<file path="src/rtl/hex_rate_counter.sv">
// hex_rate_counter: rate-divided 4-bit up/down counter that feeds a hex-to-7-segment decoder.
// Ports:
//   CLOCK_50   - system clock; all logic runs on the rising edge
//   resetn     - synchronous active-low reset
//   speed      - rate select: 00 every cycle, 01 CLK_FREQ, 10 2*CLK_FREQ, 11 4*CLK_FREQ cycles
//   enable     - 1 lets the divider run and the counter step; 0 holds both
//   up         - step direction, 1 = increment, 0 = decrement
//   load       - synchronous parallel load strobe
//   load_value - value captured on load
//   hex_value  - current count, bit 3 MSB
//   tick       - one-cycle pulse in the cycle hex_value shows a newly stepped value
//   wrap       - pulse coincident with tick when the step crossed F->0 or 0->F
module hex_rate_counter #(
  parameter int unsigned CLK_FREQ  = 50000000,
  parameter int unsigned DIV_WIDTH = 28
) (
  input  logic       CLOCK_50,
  input  logic       resetn,
  input  logic [1:0] speed,
  input  logic       enable,
  input  logic       up,
  input  logic       load,
  input  logic [3:0] load_value,
  output logic [3:0] hex_value,
  output logic       tick,
  output logic       wrap
);

  localparam logic [DIV_WIDTH-1:0] RELOAD_1X = DIV_WIDTH'(CLK_FREQ - 1);
  localparam logic [DIV_WIDTH-1:0] RELOAD_2X = DIV_WIDTH'(2 * CLK_FREQ - 1);
  localparam logic [DIV_WIDTH-1:0] RELOAD_4X = DIV_WIDTH'(4 * CLK_FREQ - 1);

  logic [DIV_WIDTH-1:0] div;
  logic [1:0]           spd_q;

  logic [DIV_WIDTH-1:0] reload_c;
  logic [DIV_WIDTH-1:0] div_nxt;
  logic [1:0]           spd_nxt;
  logic [3:0]           hex_nxt;
  logic                 tick_nxt;
  logic                 wrap_nxt;

  // Divider reload value (period minus one) for the currently selected speed
  always_comb begin
    reload_c = '0;
    case (speed)
      2'b00:   reload_c = '0;
      2'b01:   reload_c = RELOAD_1X;
      2'b10:   reload_c = RELOAD_2X;
      default: reload_c = RELOAD_4X;
    endcase
  end

  // Next-state selection; load outranks speed change, which outranks enable
  always_comb begin
    div_nxt  = div;
    spd_nxt  = spd_q;
    hex_nxt  = hex_value;
    tick_nxt = 1'b0;
    wrap_nxt = 1'b0;
    if (load) begin
      hex_nxt = load_value;
      div_nxt = reload_c;
      spd_nxt = speed;
    end else if (speed != spd_q) begin
      // A speed change restarts the period and never steps, even if div is 0
      div_nxt = reload_c;
      spd_nxt = speed;
    end else if (enable) begin
      if (div != '0) begin
        div_nxt = div - DIV_WIDTH'(1);
      end else begin
        div_nxt  = reload_c;
        tick_nxt = 1'b1;
        if (up) begin
          hex_nxt  = hex_value + 4'd1;
          wrap_nxt = (hex_value == 4'hF);
        end else begin
          hex_nxt  = hex_value - 4'd1;
          wrap_nxt = (hex_value == 4'h0);
        end
      end
    end
  end

  // State and output registers with synchronous active-low reset
  always_ff @(posedge CLOCK_50) begin
    if (!resetn) begin
      hex_value <= 4'h0;
      div       <= reload_c;
      spd_q     <= speed;
      tick      <= 1'b0;
      wrap      <= 1'b0;
    end else begin
      hex_value <= hex_nxt;
      div       <= div_nxt;
      spd_q     <= spd_nxt;
      tick      <= tick_nxt;
      wrap      <= wrap_nxt;
    end
  end

endmodule

</file>
<file path="config.mk">
export PLATFORM = ihp-sg13g2
export DESIGN_NAME = hex_rate_counter
export DESIGN_NICKNAME = d
export VERILOG_FILES = /design/src/rtl/hex_rate_counter.sv
export SDC_FILE = /design/constraint.sdc
export NUM_CORES = 1
export LEC_CHECK = 0
export BUFFER_PORTS_ARGS = -buffer_cell sg13g2_buf_4
export CAP_MARGIN = 20
export CORE_UTILIZATION = 55
export CTS_BUF_LIST = sg13g2_buf_4 sg13g2_buf_8
export DETAILED_ROUTE_END_ITERATION = 8
export GPL_TIMING_DRIVEN = 0
export PLACE_DENSITY = 0.76
export SLEW_MARGIN = 20
export SYNTH_ARGS = -nofsm -noshare
export SYNTH_HDL_FRONTEND = slang
export SYNTH_SLANG_ARGS = --single-unit
export TNS_END_PERCENT = 100
</file>
<file path="constraint.sdc">
create_clock -name CLOCK_50 -period 2.2 [get_ports CLOCK_50]
set_input_delay 0.22 -clock CLOCK_50 [delete_from_list [all_inputs] [get_ports CLOCK_50]]
set_output_delay 0.22 -clock CLOCK_50 [all_outputs]
set_load 0.01 [all_outputs]
</file>
# Word level (Yosys, flattened, before mapping)
# Cells that the tools add are included.
# word_totals
ff_bits	36
input_bits	11
elab_cells	41
# classes
addsub	3
n_eq_ne	8
n_mux	16
bitwise_logic	2
n_reduce_logical	7
# ops
operator	n
2-to-1 mux 28 bit	5
one-hot mux 28 bit (3 select lines)	1
nonzero test 28 bit	1
subtractor 28 x 1 -> 28 bit, second input constant	1
2-to-1 mux 4 bit	5
2-to-1 mux 2 bit	3
OR reduction 5 bit	1
adder 4 x 1 -> 4 bit, second input constant	1
== test 4 bit, second input constant	1
logical NOT 4 bit	1
!= test 2 bit, second input constant	2
!= test 4 x 1 -> 1 bit, second input constant	1
OR reduction 4 bit	1
subtractor 4 x 1 -> 4 bit, second input constant	1
!= test 3 x 1 -> 1 bit, second input constant	1
AND reduction 3 bit	1
== test 2 x 1 -> 1 bit, second input constant	1
== test 2 bit, second input constant	1
logical NOT 2 bit	1
2-to-1 mux 1 bit	2
!= test 2 bit	1
NOT 1 bit	2
nonzero test 2 bit	1

# Longest topological paths before layout
# Gate-level depths: netlist of the first run.
# logic_depth
depth_word	7
ltp_mapped	9
mapped_depth_nobuf	6

# Worst setup path before layout of the first run
# OpenSTA, ideal clock, no wires.
# synth_path
kind	reg-to-reg
from	register div[8]
to	register div[22]
arrival_ns	1.227
t_required_ns	2.078
slack_ns	0.851
path_stages_with_launch	10
path_buffers	3
synth_period_minus_slack_ns	1.349
path_cell_list	dfrbpq_1 > nor4_2 > and4_1 > buf_2 > and3_1 > buf_8 > a21o_2 > buf_8 > nand2b_2 > nand3_1
# synth_between
elab_chain_len	6
elab_cells_between_ends	7
# synth_rtl
item	line_no	source
from (decl)	33	logic [DIV_WIDTH-1:0] div;
from (signal assigned)	90	div <= reload_c;
from (signal assigned)	96	div <= div_nxt;
subtractor 28 x 1 -> 28 bit / nonzero test 28 bit (equally long branches)	71, 70	
2-to-1 mux 28 bit (*)	70	if (div != '0) begin
2-to-1 mux 28 bit (*)	69	end else if (enable) begin
2-to-1 mux 28 bit (*)	65	end else if (speed != spd_q) begin
2-to-1 mux 28 bit (*)	61	if (load) begin
2-to-1 mux 28 bit (*)	88	if (!resetn) begin
# Mark *: on every way between the ends. The rest lies on a longest branch, timed or not. The select of a mux whose other input is x is not followed.
# A chain may end at the register's enable or synchronous reset.

# Final worst setup path of the first run
# layout_path
from	register div[4]
to	register div[18]
# The elaborated chain is that of the path after synthesis.

==> results by group, run 1 <==
Outcome
  – Status: complete, no violations

Clock network
  – Post-CTS sizing: 0
  – Post-CTS Hold Buffers: 0
  – Clock Latency Late Sink: between 200 and 250 ps
  – Clock Tree Buf Depth: 2
  – Postcts setup bufs: 0
  – CTS tree: done
  – Root Buffer: buf_4
  – CTS sink cnt: 36
  – Number of buffers created by CTS: 9
  – Clock-pin slew on the worst setup and hold paths: ~40 ps
  – H-Tree Depth: 3

Pwr
  – Static Leak: around 170 nW
  – Power per Cell Area: between 200 and 300 nW/um^2
  – Maximum VDD drop: 0.002981 V

Route
  – Post-route ant nets: 0
  – Total wire length: approximately 7000 microns
  – First-pass iteration count of the detailed router: 4
  – WL/cell: roughly 21 microns
  – Residual DRC: 0
  – Via-to-Cell Ratio: just over 6
  – First DRT Iteration DRCs: 144
  – Vias: approximately 2k

Critical path
  – RR Startpoint: div[4]$_DFFE_PP_
  – Critical Path RT: around 2300 ps
  – Worst reg2reg path depth: 9
  – Reg2reg setup slack: 520 ps
  – Reg2reg end: div[18]$_DFFE_PP_
  – CP endpoint kind: register
  – Critical path fanouts, max: 8
  – Startpoint Class: register
  – Critical Path AT: about 1800 ps
  – CP Class: register to register

Synthesis
  – Post-Synthesis Cells: ~260
  – Register area share after synthesis: 0.4482
  – #FFs+latches synth: 36
  – Top cell type by total area after synthesis: dfrbpq_1
  – Avg Cell Area, Syn: ~15 sq um
  – Distinct cells, synth: 35
  – Synth top area share: 0.4482
  – Synth Warn #: 1
  – Synth top area cells: dfrbpq_1, o21ai_1, nand3_1
  – Synth Cell Area: 3935 sq um
  – Post-synth top flop: dfrbpq_1

Global routing
  – Vias in the first global route: approximately 2.0k
  – Total track usage: 0.07381
  – First-pass GRT wire length: roughly 12000 microns
  – GRT Residual Overflow: 0
  – Largest net degree at the start of global routing: 9
  – Antenna violations before repair: 0

Floorplan
  – Core area: around 7000 sq um
  – Die W: ~120 microns
  – Die Height: ~120 microns
  – Die area: about 14000 sq um
  – Initial Utilization: 0.5634
  – Std cell rows: 22
  – # IOs: 17
  – Tap Cells: 0

STA
  – Max transition margin: 0.8895
  – Max frequency: approximately 600 MHz
  – Hold Vio Cnt, Final: 0
  – RSZ-0062 raised after global routing: false
  – Slew Viols, Final: 0
  – Skew final: between 4 and 5 ps
  – Setup-failing EPs final: 0
  – Setup_tns: 0 ps
  – Fin crit period: approximately 1700 ps
  – Final period utilization: 0.7650
  – Max-fanout violation count: 0
  – Least-Margin Pin Slew: 277.1 ps

Final layout
  – Commonest cells after routing, fill and taps aside: dfrbpq_1, tiehi, o21ai_1, nor2_1
  – Share of cells above drive strength 1: 0.1155
  – Layout fillers: 370
  – Area growth, synth to finish: 17.52%
  – Final nets: approximately 340
  – Antenna fix cells: 0
  – Final core utilization: 0.6621

Min path
  – Min-Delay Path Depth: 3
  – Worst Hold Path EP: hex_value[3]$_SDFFE_PN0P_
  – Min-Delay Path Class: input pin to register
  – Hold_sp: resetn

Placed design
  – PortBufs: 13
  – Hpwl dp: 5431 microns
  – Final Wtd Congestion: between 0.5 and 0.6

Flow run
  – Max-cap violation count: 0
[per-stage QoR]
| step | hold slack [ps] | total power [mW] | cells | area (sq um) | setup WS (ps) |
|---|---|---|---|---|---|
| 6_report | 159.0 | 1.374 | 329 | 4625 | 516.9 |
| 5_1_grt | 138.6 | 1.434 | 329 | 4625 | 377.2 |
| 4_1_cts | 146.2 | 1.386 | 329 | 4625 | 527.0 |
| 3_5_place_dp | 307.4 | 1.078 | 316 | 4473 | 377.7 |
| 3_3_place_gp | 303.6 | 1.071 | 303 | 4378 | 626.5 |
| 2_1_floorplan | 287.4 | 1.033 | 290 | 4189 | 850.6 |
[how the worst max path moves through the flow]
stage | slack (ps) | endpoint | startpoint | depth (start not counted)
after floorplan | 850 | div[22]$_DFFE_PP_ | div[8]$_DFFE_PP_ | 9
after global placement | 630 | div[1]$_DFFE_PP_ | speed[0] | 7
after detailed placement | 380 | div[22]$_DFFE_PP_ | speed[0] | 11
after CTS | 530 | div[18]$_DFFE_PP_ | div[4]$_DFFE_PP_ | 9
after global routing | 380 | div[18]$_DFFE_PP_ | div[4]$_DFFE_PP_ | 9
final | 520 | div[18]$_DFFE_PP_ | div[4]$_DFFE_PP_ | 9
[area by class of cell]
cell class | count | area [sq um] | area share
inverters | 8 | 43.55 | 0.009415
multi-input cells | 195 | 1947 | 0.4209
clock inverters | 4 | 21.77 | 0.004708
plain buffers | 15 | 174.2 | 0.03766
repair buffers | 26 | 283.0 | 0.06120
clock buffers | 9 | 130.6 | 0.02825
tie cells | 36 | 261.3 | 0.05649
flip-flops and latches | 36 | 1764 | 0.3813
[layer usage]
metal	track usage	wire (microns)
Metal2	0.1849	3435
Metal3	0.1150	3071
Metal4	0.004362	464
Metal5	0	0
[logic make-up (layout without fill, tap and decap cells)]
group,after synthesis,after routing,synth area share
AO/OA/AOI/OAI,61,61,0.1544
other,1,36,0.001844
buffers and inverters,23,62,0.05533
multiplexers,1,1,0.004611
flip-flops,36,36,0.4482
AND/OR/NAND/NOR,122,122,0.2951
XOR/XNOR,11,11,0.04058
[registers in the layout (all words and copies together), names as in the netlist]
name,flops
spd_q,2
wrap,1
hex_value,4
tick,1
div,28
[critical path, cell delays in order (launching register included)]
cell,delay (ps)
dfrbpq_1,190
or4_1,250
nor3_2,150
buf_1,200
and3_1,180
buf_8,80
buf_1,150
and2_1,120
a21oi_1,70
a221oi_1,160
[synth_stat cells, types with 2 or more instances]
cell type	number
or4_1	4
a22oi_1	11
a21o_1	5
buf_8	3
or3_1	2
nor4_2	3
xnor2_1	5
nor3_1	7
nand2_1	17
a221oi_1	2
dfrbpq_1	36
nor2b_1	5
buf_1	6
or2_1	3
nand2b_1	4
a21oi_1	17
nor2_1	24
nand3_1	23
o21ai_1	25
and3_1	3
and2_1	9
xor2_1	6
inv_1	8
nand4_1	11
nand3b_1	2
buf_2	5
[report_power, final]
part / switching (mW) / total (mW) / internal [mW]
logic: 0.0713 / 0.129 / 0.0572
clock network: 0.148 / 0.304 / 0.155
registers: 0.0276 / 0.942 / 0.915
total: 0.247 / 1.37 / 1.13
(Power assumes the default switching activity.)
==> inputs of run 2 (changes only) <==
ABC_AREA = 1   (was not set)
PLACE_DENSITY = 0.78   (was 0.76)
clock period = 1.37 ns   (was 2.2 ns; I/O delays follow)
==> results by group, run 2 <==
Pwr
  – Pwr Total: 2.383 mW
  – Static Leak: ~140 nW
  – Maximum VDD drop: just over 0.005 V
  – Power per Cell Area: ~430 nW/um^2

Final layout
  – Commonest non-fill, non-tap cell in the layout: nand2_1
  – Area growth, synth to finish: 31.99%
  – Commonest cells after routing, fill and taps aside: nand2_1, buf_1, nand2_2, tiehi, dfrbpq_1
  – Max FFs per register: 28
  – Antenna fix cells: 0
  – Largest register by flop count: div
  – Layout fillers: 337
  – Share of cells above drive strength 1: 0.2654
  – Final nets: between 400 and 500
  – Top Registers: div (28), hex_value (4), spd_q (2)

Floorplan
  – # IOs: 17
  – Tap Cells: 0
  – Initial Utilization: 0.5817
  – Die Height: approximately 120 microns
  – Std cell rows: 22
  – Core area: 7265 sq um
  – Die W: ~120 microns
  – Die area: between 15000 and 20000 sq um

Global routing
  – Largest net degree at the start of global routing: 9
  – Global route hottest layer: Metal2
  – Metal3 GRT Util: 0.1123
  – Antenna violations before repair: 0
  – GR Util Metal4: 0
  – First-pass GRT wire length: ~14000 microns
  – Metal2 usage: 0.2303
  – GRT Residual Overflow: 0
  – Vias in the first global route: ~2.4k
  – Total track usage: 0.08184

Critical path
  – CP Cell Sequence: inv_1 -> nand4_1 -> nor3_2 -> nand4_1 -> nor3_2 -> nand4_1 -> buf_1 -> buf_1 -> buf_2 -> nor2_2 -> nand2_2 -> o21ai_1 -> a21oi_2 -> nor2_2 -> nor2_2
  – CP top delay family: simple AND/OR/NAND/NOR gates
  – Slowest cell on the critical path: dfrbpq_2
  – Critical Path AT: a little over 2000 ps
  – Levels on crit path: 15
  – Startpoint Class: register
  – Critical path fanouts, max: 4
  – WP buf/inv: 4
  – CP max stage delay: approximately 210 ps
  – CP Class: register to register
  – CP endpoint kind: register
  – Worst reg2reg path depth: 15
  – Critical Path RT: about 1500 ps

Synthesis
  – Post-synth top cells: nand2_1, nor2_1, dfrbpq_1
  – Post-Synthesis Cells: 325
  – Synth Cell Area: ~4200 sq um
  – Distinct cells, synth: 28
  – Most common cell in the netlist: nand2_1
  – Synth top area share: 0.4174
  – Avg Cell Area, Syn: roughly 13 sq um
  – Main combinational cell family by area after synthesis: simple AND/OR/NAND/NOR gates
  – Multiplexer share of the synthesized area: 0
  – Register area share after synthesis: 0.4174
  – Synth top area cells: dfrbpq_1, nand2_1, nor2_1
  – Top cell type by total area after synthesis: dfrbpq_1
  – Post-synthesis xor/xnor area fraction: 0.05496
  – Compound-cell area share of the yosys netlist: 0.07684
  – Post-synthesis simple-gate area fraction: 0.3860
  – Post-synth top flop: dfrbpq_1
  – #FFs+latches synth: 36
  – Synth Warn #: 1

Clock network
  – Post-CTS Hold Buffers: 0
  – CTS sink cnt: 36
  – Clock-pin slew on the worst setup and hold paths: about 40 ps
  – Clock Tree Buf Depth: 2
  – H-Tree Depth: 3
  – Clock Latency Late Sink: around 220 ps
  – Number of buffers created by CTS: 9
  – CTS tree: done
  – Root Buffer: buf_4

Route
  – Via-to-Cell Ratio: 5.414
  – Residual DRC: 0
  – Post-route ant nets: 0
  – Total wire length: ~8800 microns
  – First DRT Iteration DRCs: around 140
  – WL/cell: roughly 20 microns
  – First-pass iteration count of the detailed router: 4
  – Vias: 2366

Outcome
  – Violated checks: setup timing
  – Status: finished with violations

Flow run
  – Max-cap violation count: 0

Placed design
  – Place WS: -1351 ps
  – PortBufs: 15
  – Hpwl dp: ~5600 microns
  – Final Wtd Congestion: 0.4458

STA
  – Skew final: between 3 and 4 ps
  – Max-fanout violation count: 0
  – Fin crit period: between 1500 and 2000 ps
  – Least-Margin Pin Slew: about 260 ps
  – Setup_tns: -18350 ps
  – Slew Viols, Final: 0
  – Setup ws final: -587.0 ps
  – Max transition margin: 0.8946
  – Max frequency: approximately 510 MHz
  – Setup-failing EPs final: 34
  – RSZ-0062 raised after global routing: true
  – Hold Vio Cnt, Final: 0
  – Final period utilization: 1.428

Min path
  – Min-Delay Path Depth: 3
  – Min-Delay Path Class: input pin to register
-- run 2: cell count changes in the layout (fill, tap and decap cells not counted), sizes merged, moves of 6 or more --
cell,change
xnor2,+9
nor2,+20
inv,+20
nor2b,+6
nand4,-8
buf,+33
o21ai,-10
nand2,+82
a22oi,-9
and2,-8
-- run 2: worst paths after layout --
path | endpoint | from | slack [ps]
worst min register to register | div[2]$_DFFE_PP_ | div[2]$_DFFE_PP_ | 310
worst max-delay path | div[23]$_DFFE_PP_ | div[3]$_DFFE_PP_ | -590
worst max register to register | div[23]$_DFFE_PP_ | div[3]$_DFFE_PP_ | -590
worst min-delay path | hex_value[1]$_SDFFE_PN0P_ | resetn | 80
-- run 2: cells by family (layout without fill, tap and decap cells) --
kind of cell,Yosys count,count (layout)
AND/OR/NAND/NOR,199,199
buffers and inverters,38,115
flip-flops,36,36
AO/OA/AOI/OAI,35,35
XOR/XNOR,16,16
other,1,36
-- run 2: worst register-to-register path, stage delays in order (launching register included) --
cell	delay, ps
dfrbpq_2	210
inv_1	40
nand4_1	160
nor3_2	130
nand4_1	190
nor3_2	150
nand4_1	180
buf_1	110
buf_1	60
buf_2	80
nor2_2	120
nand2_2	80
o21ai_1	130
a21oi_2	80
nor2_2	70
nor2_2	40
-- run 2: metal layers --
| metal | vias up | wire, microns | part of all wire |
|---|---|---|---|
| Metal1 | 1251 | - | - |
| Metal2 | 1033 | 4904 | 0.56 |
| Metal3 | 82 | 3400 | 0.39 |
| Metal4 | 0 | 452 | 0.052 |
| Metal5 | - | 0 | 0 |
-- run 2: what timing repair did --
item                                    CTS  global route
gates cloned                              0             0
setup buffers                            48             5
endpoints found under the setup margin   34            34
resized for setup                        52            29
pin swaps                                17            20
hold endpoints to repair                  0             0
-- run 2: where the power goes --
part           switching [mW]  internal [mW]
Sequential             0.0488           1.49
Combinational           0.187          0.149
Clock                   0.259          0.250
Total                   0.494           1.89
-- run 2: metrics by stage --
| stage | util | cell area, sq um | instances | hold WS (ps) |
|---|---|---|---|---|
| after global routing | 0.7677 | 5577 | 437 | 67.60 |
| final | 0.7677 | 5577 | 437 | 81.22 |
| after floorplan | - | 4487 | 360 | 219.9 |
| after CTS | 0.7545 | 5481 | 440 | 67.27 |
| after global placement | 0.6476 | 4705 | 375 | 285.7 |
| after detailed placement | 0.6586 | 4785 | 386 | 287.3 |
-- run 2: area by class of cell --
class / instances / area [sq um] / area share
Multi-Input combinational cell: 250 / 2419 / 0.4336
Inverter: 28 / 156.0 / 0.02798
Sequential cell: 36 / 1771 / 0.3175
Timing Repair Buffer: 64 / 705.8 / 0.1265
Clock inverter: 4 / 21.77 / 0.003904
Clock buffer: 9 / 130.6 / 0.02342
Buffer: 10 / 112.5 / 0.02017
Tie cell: 36 / 261.3 / 0.04684
==> inputs of run 3 (changes only) <==
CORE_MARGIN = 20   (was not set)
SKIP_LAST_GASP = 1   (was not set)
==> results by group, run 3 (synthesis results as in run 2) <==
Floorplan
  – Tap Cells: 0
  – Core area: ~7300 sq um
  – Initial Utilization: 0.5817
  – Std cell rows: 22
  – Die area: 16300 sq um
  – # IOs: 17
  – Die W: approximately 130 microns
  – Die Height: around 130 microns

Pwr
  – Switching pwr: between 0.4 and 0.5 mW
  – Share of total power in the clock network: 0.215
  – Seq pwr share: 0.648
  – Int Power: between 1.5 and 2 mW
  – Power share of the combinational group: 0.137
  – Power per Cell Area: ~430 nW/um^2
  – Switching share of total power: 0.2045
  – Static Leak: around 140 nW
  – Maximum VDD drop: 0.004853 V

Critical path
  – Crit path from: div[0]$_DFFE_PP_
  – RR Startpoint: div[0]$_DFFE_PP_
  – Critical Path AT: about 2200 ps
  – CP endpoint kind: register
  – WP buf/inv: 3
  – CP max stage delay: 210 ps
  – Critical Path RT: between 1000 and 1500 ps
  – Critical path fanouts, max: 8
  – CP top delay family: simple AND/OR/NAND/NOR gates
  – Startpoint Class: register
  – CP Cell Sequence: nor2_2 -> nand4_1 -> nor3_2 -> nand4_1 -> nor3_2 -> nand4_1 -> nor3_2 -> nand3_1 -> buf_4 -> nand2_2 -> buf_8 -> buf_16 -> nand2b_2 -> nor2b_2 -> nor2_2
  – CP Class: register to register
  – Slowest cell on the critical path: nand4_1

Clock network
  – H-Tree Depth: 3
  – CTS tree: done
  – Root Buffer: buf_4
  – Number of buffers created by CTS: 9
  – Clock Tree Buf Depth: 2
  – Clock-pin slew on the worst setup and hold paths: 40 ps
  – Post-CTS Hold Buffers: 0
  – Clock Latency Late Sink: between 200 and 250 ps
  – CTS sink cnt: 36

Final layout
  – Final nets: around 450
  – Largest register by flop count: div
  – Commonest cells after routing, fill and taps aside: nand2_1, buf_1, nand2_2, tiehi
  – Share of cells above drive strength 1: 0.2357
  – Max FFs per register: 28
  – Top Registers: div (28), hex_value (4), spd_q (2)
  – Finished layout cell area: about 5500 sq um
  – Area growth, synth to finish: 31.17%
  – Commonest non-fill, non-tap cell in the layout: nand2_1
  – Antenna fix cells: 0

Outcome
  – Status: finished with violations
  – Violated checks: setup timing

STA
  – Hold Vio Cnt, Final: 0
  – Hold slack: 72.90 ps
  – Setup-failing EPs final: 34
  – Fin crit period: ~2000 ps
  – RSZ-0062 raised after global routing: true
  – Max-fanout violation count: 0
  – Max frequency: a little under 500 MHz
  – Slew Viols, Final: 0
  – Final period utilization: 1.493
  – Least-Margin Pin Slew: ~280 ps
  – Max transition margin: 0.8901
  – Skew final: around 5.6 ps
  – Setup ws final: -675.9 ps

Flow run
  – Max-cap violation count: 0

Placed design
  – PortBufs: 15
  – Post-DP Area: about 4800 sq um
  – Hpwl dp: 5858 microns
  – Final Wtd Congestion: roughly 0.45

Route
  – Post-route ant nets: 0
  – First-pass iteration count of the detailed router: 4
  – WL Metal3: 3445 microns
  – Metal2 WL: 4693 microns
  – First DRT Iteration DRCs: 108
  – Total wire length: between 8000 and 9000 microns
  – Vias: roughly 2.4k
  – Residual DRC: 0
  – Via-to-Cell Ratio: between 5 and 6
  – WL/cell: about 20 microns
  – Metal4 WL: 595 microns

Global routing
  – First-pass GRT wire length: around 14000 microns
  – GRT Residual Overflow: 0
  – Total track usage: 0.07835
  – Antenna violations before repair: 0
  – Vias in the first global route: approximately 2.3k
  – Largest net degree at the start of global routing: 9

Min path
  – Hold_sp: resetn
  – Min-Delay Path Class: input pin to register
==> run 3: power groups by stage <==
stage / sequential [mW] / clock (mW) / combinational (mW)
2_1_floorplan: 1.54 / 0 / 0.188
3_3_place_gp: 1.55 / 0 / 0.249
3_5_place_dp: 1.55 / 0 / 0.263
4_1_cts: 1.53 / 0.516 / 0.303
5_1_grt: 1.54 / 0.564 / 0.364
6_report: 1.54 / 0.509 / 0.325
==> run 3: final timing paths <==
check	to	slack [ps]	cells past startpoint
min reg2reg	div[2]$_DFFE_PP_	320	2
min	hex_value[3]$_SDFFE_PN0P_	70	3
max reg2reg	div[8]$_DFFE_PP_	-680	15
max	div[8]$_DFFE_PP_	-680	15
==> run 3: worst register-to-register path: cells and delay by family (launching register included) <==
family	cells	stage delay, ps
flops	1	190
simple gates	12	1470
buf+inv	3	280
==> run 3: per-layer routing <==
layer	vias to the layer above	GRT usage	part of all wire
Metal4	2	0.001173	0.068
Metal3	113	0.1071	0.39
Metal2	1033	0.2197	0.54
Metal1	1247	-	-
Metal5	-	0	0
==> run 3: area by class of cell <==
type	count	area (sq um)
Clock buffer	9	130.6
Clock inverter	4	21.77
Tie cell	36	261.3
Multi-Input combinational cell	250	2373
Timing Repair Buffer	64	718.5
Buffer	10	112.5
Sequential cell	36	1769
Inverter	28	156.0
Fill cell	344	1722
==> run 3: through the flow <==
stage / utilization / total power, mW / TNS, ps / worst slack, ps / cells
floorplan: - / 1.727 / -21200 / -651.5 / 360
global placement: 0.6476 / 1.796 / -36550 / -1107 / 375
detailed placement: 0.6586 / 1.813 / -42830 / -1371 / 386
CTS: 0.7537 / 2.354 / -20960 / -670.9 / 438
global route: 0.7630 / 2.469 / -25460 / -792.4 / 437
finish: 0.7630 / 2.371 / -21420 / -675.9 / 437
==> run 3: timing repair <==
item / CTS / global route
endpoints found under the setup margin: 34 / 34
pin swaps: 21 / 18
resized for setup: 47 / 21
setup buffers: 47 / 5
cloned: 0 / 0
